<file path="src/rtl/backscatter_burst_ctrl_if.sv">
// rtl/backscatter_burst_ctrl_if.sv - trigger/payload inputs and RF/status outputs of the burst controller
interface backscatter_burst_ctrl_if #(
  parameter int DATA_WIDTH = 16
);
  logic                  trigger_in;
  logic [DATA_WIDTH-1:0] data_in;
  logic                  rf_ctrl;
  logic                  busy;
  logic                  done;
  logic                  overrun;

  modport master (
    output trigger_in,
    output data_in,
    input  rf_ctrl,
    input  busy,
    input  done,
    input  overrun
  );

  modport slave (
    input  trigger_in,
    input  data_in,
    output rf_ctrl,
    output busy,
    output done,
    output overrun
  );
endinterface

</file>
<file path="src/rtl/backscatter_burst_ctrl.sv">
// rtl/backscatter_burst_ctrl.sv - triggered backscatter burst: delay, then phase-modulated carrier, MSB first
module backscatter_burst_ctrl #(
  parameter int DATA_WIDTH  = 16,
  parameter int START_DELAY = 32,
  parameter int BIT_CYCLES  = 20,
  parameter int HALF_PERIOD = 5
) (
  input  logic                       clock,
  input  logic                       reset,
  backscatter_burst_ctrl_if.slave    bus
);
  localparam int IDX_W = (DATA_WIDTH > 1) ? $clog2(DATA_WIDTH) : 1;

  typedef enum logic [1:0] {IDLE, DELAY, SEND, DONE} state_t;

  state_t                state, state_n;
  logic                  trig_q;
  logic [DATA_WIDTH-1:0] shreg, shreg_n;
  logic [15:0]           delay_cnt, delay_cnt_n;
  logic [7:0]            bit_cnt, bit_cnt_n;
  logic [7:0]            half_cnt, half_cnt_n;
  logic [IDX_W-1:0]      bit_idx, bit_idx_n;
  logic                  carrier, carrier_n;
  logic                  rf_q, rf_n;
  logic                  busy_q, busy_n;
  logic                  done_q, done_n;
  logic                  overrun_q, overrun_n;
  logic                  rise;

  assign bus.rf_ctrl = rf_q;
  assign bus.busy    = busy_q;
  assign bus.done    = done_q;
  assign bus.overrun = overrun_q;

  // trig_q resets high so a trigger already asserted at reset release is not a rise
  always_ff @(posedge clock) begin
    if (!reset) begin
      state     <= IDLE;
      trig_q    <= 1'b1;
      shreg     <= '0;
      delay_cnt <= '0;
      bit_cnt   <= '0;
      half_cnt  <= '0;
      bit_idx   <= '0;
      carrier   <= 1'b0;
      rf_q      <= 1'b0;
      busy_q    <= 1'b0;
      done_q    <= 1'b0;
      overrun_q <= 1'b0;
    end else begin
      state     <= state_n;
      trig_q    <= bus.trigger_in;
      shreg     <= shreg_n;
      delay_cnt <= delay_cnt_n;
      bit_cnt   <= bit_cnt_n;
      half_cnt  <= half_cnt_n;
      bit_idx   <= bit_idx_n;
      carrier   <= carrier_n;
      rf_q      <= rf_n;
      busy_q    <= busy_n;
      done_q    <= done_n;
      overrun_q <= overrun_n;
    end
  end

  always_comb begin
    rise        = bus.trigger_in & ~trig_q;
    state_n     = state;
    shreg_n     = shreg;
    delay_cnt_n = delay_cnt;
    bit_cnt_n   = bit_cnt;
    half_cnt_n  = half_cnt;
    bit_idx_n   = bit_idx;
    carrier_n   = carrier;

    case (state)
      IDLE: begin
        if (rise) begin
          state_n     = DELAY;
          shreg_n     = bus.data_in;
          delay_cnt_n = '0;
        end
      end
      DELAY: begin
        if (delay_cnt == 16'(START_DELAY - 1)) begin
          state_n    = SEND;
          bit_cnt_n  = '0;
          half_cnt_n = '0;
          bit_idx_n  = '0;
          carrier_n  = 1'b0;
        end else begin
          delay_cnt_n = delay_cnt + 16'd1;
        end
      end
      SEND: begin
        // carrier phase is independent of bit boundaries
        if (half_cnt == 8'(HALF_PERIOD - 1)) begin
          half_cnt_n = '0;
          carrier_n  = ~carrier;
        end else begin
          half_cnt_n = half_cnt + 8'd1;
        end
        if (bit_cnt == 8'(BIT_CYCLES - 1)) begin
          bit_cnt_n = '0;
          shreg_n   = {shreg[DATA_WIDTH-2:0], 1'b0};
          if (bit_idx == IDX_W'(DATA_WIDTH - 1)) begin
            state_n = DONE;
          end else begin
            bit_idx_n = bit_idx + IDX_W'(1);
          end
        end else begin
          bit_cnt_n = bit_cnt + 8'd1;
        end
      end
      DONE: begin
        state_n = IDLE;
      end
      default: begin
        state_n = IDLE;
      end
    endcase

    // outputs are registered, so they are derived from the state being entered
    overrun_n = overrun_q | (rise & (state != IDLE));
    busy_n    = (state_n == DELAY) || (state_n == SEND);
    done_n    = (state_n == DONE);
    rf_n      = (state_n == SEND) & (carrier_n ^ shreg_n[DATA_WIDTH-1]);
  end
endmodule
</file>
<file path="src/flat_wrapper.sv">
// flat-port wrapper written by rule: the top's interface ports become plain ports
module backscatter_burst_ctrl_flat 
#(
  parameter int DATA_WIDTH  = 16,
  parameter int START_DELAY = 32,
  parameter int BIT_CYCLES  = 20,
  parameter int HALF_PERIOD = 5
)
  (clock, reset, bus_trigger_in, bus_data_in, bus_rf_ctrl, bus_busy, bus_done, bus_overrun);
  backscatter_burst_ctrl_if #(.DATA_WIDTH(DATA_WIDTH)) bus_i ();
  input  logic clock;
  input  logic reset;
  input wire logic [$bits(bus_i.trigger_in)-1:0] bus_trigger_in;
  input wire logic [$bits(bus_i.data_in)-1:0] bus_data_in;
  output wire logic [$bits(bus_i.rf_ctrl)-1:0] bus_rf_ctrl;
  output wire logic [$bits(bus_i.busy)-1:0] bus_busy;
  output wire logic [$bits(bus_i.done)-1:0] bus_done;
  output wire logic [$bits(bus_i.overrun)-1:0] bus_overrun;
  assign bus_i.trigger_in = bus_trigger_in;
  assign bus_i.data_in = bus_data_in;
  assign bus_rf_ctrl = bus_i.rf_ctrl;
  assign bus_busy = bus_i.busy;
  assign bus_done = bus_i.done;
  assign bus_overrun = bus_i.overrun;
  backscatter_burst_ctrl #(.DATA_WIDTH(DATA_WIDTH), .START_DELAY(START_DELAY), .BIT_CYCLES(BIT_CYCLES), .HALF_PERIOD(HALF_PERIOD)) u_core (.clock(clock), .reset(reset), .bus(bus_i));
endmodule
</file>
<file path="config.mk">
export PLATFORM = asap7
export DESIGN_NAME = backscatter_burst_ctrl_flat
export DESIGN_NICKNAME = d
export VERILOG_FILES = /design/src/rtl/backscatter_burst_ctrl_if.sv /design/src/rtl/backscatter_burst_ctrl.sv /design/src/flat_wrapper.sv
export SDC_FILE = /design/constraint.sdc
export NUM_CORES = 1
export LEC_CHECK = 0
export BUFFER_PORTS_ARGS = -buffer_cell BUFx3_ASAP7_75t_R
export CELL_PAD_IN_SITES_DETAIL_PLACEMENT = 0
export CELL_PAD_IN_SITES_GLOBAL_PLACEMENT = 1
export CORE_ASPECT_RATIO = 0.75
export CORE_UTILIZATION = 43
export CORNER = BC
export DETAILED_ROUTE_END_ITERATION = 8
export GPL_TIMING_DRIVEN = 0
export PLACE_DENSITY_LB_ADDON = 0.05
export SKIP_CTS_REPAIR_TIMING = 1
export SYNTH_ARGS = -nofsm -noshare
export SYNTH_HDL_FRONTEND = slang
export SYNTH_SLANG_ARGS = --single-unit
</file>
<file path="constraint.sdc">
# times in ps, capacitances in fF
create_clock -name clock -period 234 [get_ports clock]
set_input_delay 23.4 -clock clock [delete_from_list [all_inputs] [get_ports clock]]
set_output_delay 23.4 -clock clock [all_outputs]
set_load 2 [all_outputs]
</file>
==> key figures, run 1 <==
Timing
  • Fin. Hold Viols: 0
  • Crit share post-route: 0.982
  • Pins over their slew limit: 0
  • Crit path time final: 230 ps
  • F_max: approximately 4.4 GHz
  • Hold Slack: 4.77 ps
  • Worst-Margin Slew: ~74 ps
  • Setup_tns: 0 ps
  • Slew headroom: 0.769
  • Setup Skew: 2.67 ps
  • # setup viols final: 0
  • Worst Slack Setup Final: 4.19 ps
  • RSZ-0062 raised after global routing: no

Placement
  • DP Wirelength: 596 um
  • Placed insts: 436
  • Post-DP Area: 48.0 um2
  • Post-place setup slack: -6.14 ps
  • PortBufs: 22
  • RePlAce Congestion: approximately 0.54

Floorplan
  • Die area: about 150 um2
  • Core area: 101 um2
  • Initial Utilization: 0.439
  • Die Span Y: 10.8 um
  • Die Wd: 13.7 um
  • Ports: 23
  • Floorplan row count: 32

Power and ir drop
  • Worst-case vdd ir drop: 0.00300 V
  • Total power draw: around 750 uW
  • Power density over cell area: around 15,000 nW/um2
  • Leakage Power: 33.0 nW

Yosys
  • Top_reg_cell synth: DFFHQNx1
  • Post-Syn Area per Cell: 0.126 um2
  • Sequential-to-total area share from yosys stat: 0.396
  • Synth warn: 1
  • Post-Syn Nets: about 370
  • Async S/R FF share, synth: 0
  • Cells after Synth: 350
  • Post-synthesis register bit count: 60
  • Mapped Area: 44.2 um2
  • Count of cell types in the netlist: 33

Route
  • Routed wire length: about 870 um
  • Routed WL per cell: between 1.5 and 2 um
  • Drt via density: 7.03
  • Initial drt markers: 65
  • DRT Pass-1 Iters: 3
  • Via count: 3,227
  • Detail Route Antenna Nets: 0
  • # DRC: 0

Critical path
  • Startpoint types: flip-flop
  • Reg2Reg Capture Point: u_core.delay_cnt[15]
  • Setup crit end: u_core.delay_cnt[15]
  • CP Capture Type: flip-flop
  • Data required, critical path: 272 ps
  • FF-to-FF setup slack: roughly 4.2 ps
  • Setup Crit Path Kind: reg -> reg
  • Worst setup startpoint: u_core.delay_cnt[1]
  • WP data arrival: 267 ps
  • Critical R2R Launch: u_core.delay_cnt[1]
  • Crit Path Max Fanout: 6
  • Worst R2R Path Depth: 6

GRT
  • First-pass GRT wire length: 1.39 mm
  • Vias in the first global route: 2,854
  • Gr ovfl total: 0
  • Overall Global Routing Usage: 0.0752
  • Largest net degree at the start of global routing: 11

Flow run
  • Max Cap Violations: 0

Finish
  • Fin util: 0.500
  • Fin cells: ~460
  • Fillers: 534
  • Number of diodes: 0
  • Final Cell Area: 50.4 um2
  • Layout cell share with drive strength beyond 1: 0.357
  • Multi-input gate area: 23.7 um2
  • Most common cell after layout, fill and taps aside: DFFHQNx1
  • FF/Latch Area: 17.5 um2
  • Area growth, synth to finish: 14.1%
  • Commonest non-fill, non-tap cells in the layout: 58 x DFFHQNx1, 41 x INVx1, 34 x AND3x1, 34 x OA21x2, 28 x BUFx3
  • # nets final: 410

Worst hold path
  • Tightest Hold Check Type: in -> reg

Clocking
  • CTS Sinks: 60
  • Clock latency on the worst-skew pair: 46 ps
  • CTS tree: done
  • CTS clk-pin slew, worst paths: 15 ps
  • Bufs on Longest Clock Path: 2
  • CTS HTree Levels: 3
  • CTS Buf Count: 9
  • Root buffer cell: BUFx4

Outcome
  • Outcome: complete, no violations
per-layer routing:
layer | vias to the layer above | wire, um | global-route usage
M7 | - | 0 | 0
M6 | 0 | 0 | 0
M5 | 0 | 22 | 0.0223
M4 | 28 | 54 | 0.0293
M3 | 134 | 383 | 0.134
M2 | 1762 | 411 | 0.182
M1 | 1303 | - | -
synth_stat cells (2+ instances only):
master / n / area share
AND3x1: 34 / 0.067
AOI21x1: 9 / 0.024
NOR2x1: 14 / 0.028
OR4x1: 3 / 0.0069
AO22x1: 14 / 0.042
OA211x2: 13 / 0.034
AO21x1: 18 / 0.036
OR2x2: 7 / 0.014
AND5x1: 2 / 0.0053
XOR2x2: 2 / 0.0073
DFFHQNx1: 60 / 0.40
INVx1: 41 / 0.041
OA21x2: 34 / 0.078
AND2x2: 13 / 0.026
AND4x1: 8 / 0.018
NOR3x1: 2 / 0.0073
OR3x1: 22 / 0.044
OAI21x1: 11 / 0.029
BUFx2: 15 / 0.025
NAND2x1: 15 / 0.030
cells by family (layout without fill, tap and decap cells):
kind of cell | Yosys count | in the layout | synth area share
AND/OR/NAND/NOR | 126 | 126 | 0.266
AO/OA/AOI/OAI | 102 | 102 | 0.253
flip-flops | 60 | 60 | 0.396
buffers and inverters | 58 | 103 | 0.0706
XOR/XNOR | 4 | 4 | 0.0148
how the worst min path moves through the flow:
| stage | start | to | slack [ps] | depth (start not counted) |
|---|---|---|---|---|
| floorplan | reset | u_core.state[1] | 27 | 1 |
| global placement | bus_trigger_in | u_core.trig_q | 41 | 2 |
| detailed placement | bus_trigger_in | u_core.trig_q | 41 | 2 |
| CTS | bus_trigger_in | u_core.trig_q | -8 | 2 |
| global route | bus_trigger_in | u_core.trig_q | 2 | 3 |
| finish | bus_trigger_in | u_core.trig_q | 5 | 3 |
report_power, final:
group / internal (mW) / switching [mW]
registers: 0.393 / 0.00155
logic: 0.0283 / 0.0307
clock network: 0.153 / 0.141
worst max-delay path, cell delays in order, from the launching register on:
cell	delay, ps
DFFHQNx2	52
OR5x2	50
OR4x1	34
OR3x2	30
AOI211x1	16
XNOR2x1	18
AND3x2	21
sequential cells by signal, summed over array words and instances (netlist names), 2 cells and up:
signal and count:
u_core.delay_cnt 16, u_core.state 2, u_core.shreg 16, u_core.half_cnt 8, u_core.bit_cnt 8, u_core.bit_idx 4
cell type report:
type	instances	share of cell area
Clock buffer	15	0.0321
Multi-Input combinational cell	232	0.469
Buffer	17	0.0272
Timing Repair Buffer	30	0.0512
Inverter	41	0.0356
Tap cell	64	0.0370
Sequential cell	60	0.348
(Power assumes the default switching activity.)
==> inputs of run 2 (changes only) <==
--- a/config.mk
+++ b/config.mk
@@ -6,9 +6,10 @@
 export NUM_CORES = 1
 export LEC_CHECK = 0
 export BUFFER_PORTS_ARGS = -buffer_cell BUFx3_ASAP7_75t_R
-export CELL_PAD_IN_SITES_DETAIL_PLACEMENT = 0
+export CELL_PAD_IN_SITES_DETAIL_PLACEMENT = 1
 export CELL_PAD_IN_SITES_GLOBAL_PLACEMENT = 1
-export CORE_ASPECT_RATIO = 0.75
+export CORE_ASPECT_RATIO = 1.1
+export CORE_MARGIN = 2.5
 export CORE_UTILIZATION = 43
 export CORNER = BC
 export DETAILED_ROUTE_END_ITERATION = 8
==> key figures, run 2 (synthesis results as in run 1) <==
Outcome
  • Outcome: complete, no violations

Timing
  • Crit share post-route: 0.981 (about the same)
  • Crit path time final: 230 ps (-0.169 ps)
  • F_max: 4.35 GHz (about the same)
  • Setup Skew: 3.82 ps (+1.15 ps)
  • Setup_tns: 0 ps (unchanged)
  • Fin. Hold Viols: 0 (unchanged)
  • Slew headroom: 0.771 (+0.00262)
  • Pins over their slew limit: 0 (unchanged)
  • # setup viols final: 0 (unchanged)
  • Worst-Margin Slew: 73.2 ps (-0.838 ps)

Finish
  • Area growth, synth to finish: 16.6%
  • Top flop regs: u_core.delay_cnt: 16 flops, u_core.shreg: 16 flops
  • Layout cell share with drive strength beyond 1: 0.377 (+0.0199)
  • # nets final: 420 (+2.4%)
  • Most common cell after layout, fill and taps aside: DFFHQNx1
  • Fin cells: 482 (+5.0%)
  • Final Cell Area: 51.6 um2 (+2.2%)
  • Number of diodes: 0 (unchanged)
  • Fillers: 703 (+32%)
  • Commonest non-fill, non-tap cells in the layout: 57 x DFFHQNx1, 41 x INVx1, 38 x BUFx3, 34 x AND3x1, 34 x OA21x2

Floorplan
  • Ports: 23 (unchanged)
  • Floorplan row count: 38 (+19%)
  • Die Span Y: 15.6 um (+45%)
  • Die Wd: 14.7 um (+7.0%)
  • Core area: 98.6 um2 (-2.1%)
  • Initial Utilization: 0.448 (+0.00960)
  • Die area: 229 um2 (+55%)

Clocking
  • CTS Buf Count: 9 (unchanged)
  • Bufs on Longest Clock Path: 2 (unchanged)
  • Root buffer cell: BUFx2
  • CTS Sinks: 60 (unchanged)
  • Clock latency on the worst-skew pair: 45 ps (about the same)
  • CTS HTree Levels: 3 (unchanged)
  • CTS tree: done
  • CTS clk-pin slew, worst paths: 21 ps (+6 ps)

Route
  • # DRC: 0 (unchanged)
  • Detail Route Antenna Nets: 0 (unchanged)
  • Initial drt markers: 54 (-17%)
  • DRT Pass-1 Iters: 3 (unchanged)
  • Routed wire length: 950 um (+9.1%)
  • Routed WL per cell: 1.97 um (+3.9%)
  • Drt via density: 6.77 (-3.7%)
  • Via count: 3,263 (+1.1%)

Critical path
  • Startpoint types: flip-flop
  • CP Capture Type: flip-flop
  • Crit Path Max Fanout: 7 (+1)
  • Setup Crit Path Kind: reg -> reg
  • Data required, critical path: 270 ps (about the same)
  • WP data arrival: 266 ps (about the same)

Flow run
  • Max Cap Violations: 0 (unchanged)

Power and ir drop
  • Leakage Power: 34.4 nW (+4.2%)
  • Power density over cell area: 13,900 nW/um2 (-6.4%)
  • Worst-case vdd ir drop: 0.00329 V (+9.8%)
  • Total power draw: 715 uW (-4.3%)

Worst hold path
  • Tightest Hold Check Type: in -> reg

Placement
  • PortBufs: 22 (unchanged)
  • DP Wirelength: 672 um (+13%)
  • RePlAce Congestion: 0.524 (-2.6%)
  • Post-DP Area: 48.3 um2 (+0.73%)
  • Placed insts: 448 (+2.8%)

GRT
  • Gr ovfl total: 0 (unchanged)
  • Vias in the first global route: 3,077 (+7.8%)
  • Overall Global Routing Usage: 0.0507 (-0.0245)
  • Largest net degree at the start of global routing: 11 (unchanged)
  • First-pass GRT wire length: 1.51 mm (+9.1%)
run 2: power by group:
part / switching [mW] / leakage, nW / internal [mW] / total [mW]
Combinational: 0.0315 / 23.4 / 0.0287 / 0.0602
Sequential: 0.00159 / 10.0 / 0.390 / 0.392
Clock: 0.136 / 1.01 / 0.126 / 0.262
Total: 0.169 / 34.4 / 0.545 / 0.715
run 2: path summary, 6_finish.rpt:
path	startpoint	to	slack, ps	cells past startpoint
worst min register to register	u_core.half_cnt[7]	u_core.half_cnt[7]	46	1
worst min-delay path	bus_data_in[7]	u_core.shreg[7]	6	3
worst max register to register	u_core.delay_cnt[0]	u_core.delay_cnt[15]	4	7
worst max-delay path	u_core.delay_cnt[0]	u_core.delay_cnt[15]	4	7
run 2: per-stage QoR:
step,hold WS [ps],utilization,setup WS (ps)
finish,5.73,0.523,4.35
global route,1.51,0.523,-0.0199
detailed placement,40.1,0.490,-6.13
global placement,40.0,0.490,-5.06
CTS,-10.9,0.505,-4.85
floorplan,27.2,-,3.04
run 2: worst max-delay path, cell delays in order, from the launching register on:
cell      delay [ps]
DFFHQNx1          40
BUFx6f            17
OR5x2             41
OR4x1             37
OR3x2             31
AOI211x1          16
XNOR2x1           18
AND3x2            21
run 2: area by class of cell:
cell class	instances	area, um2	area share
timing repair buffer	40	3.44	0.0667
buffer	17	1.39	0.0269
sequential	60	17.5	0.340
multi-input combinational	232	23.7	0.460
tap	76	2.22	0.0430
clock buffer	16	1.46	0.0283
inverter	41	1.79	0.0348
run 2: routing by layer:
layer	track usage	vias up	wire length (um)
M4	0.0135	27	55
M6	0	0	0
M2	0.119	1809	411
M5	0.0210	0	37
M1	-	1325	-
M3	0.0940	102	446
M7	0	-	0
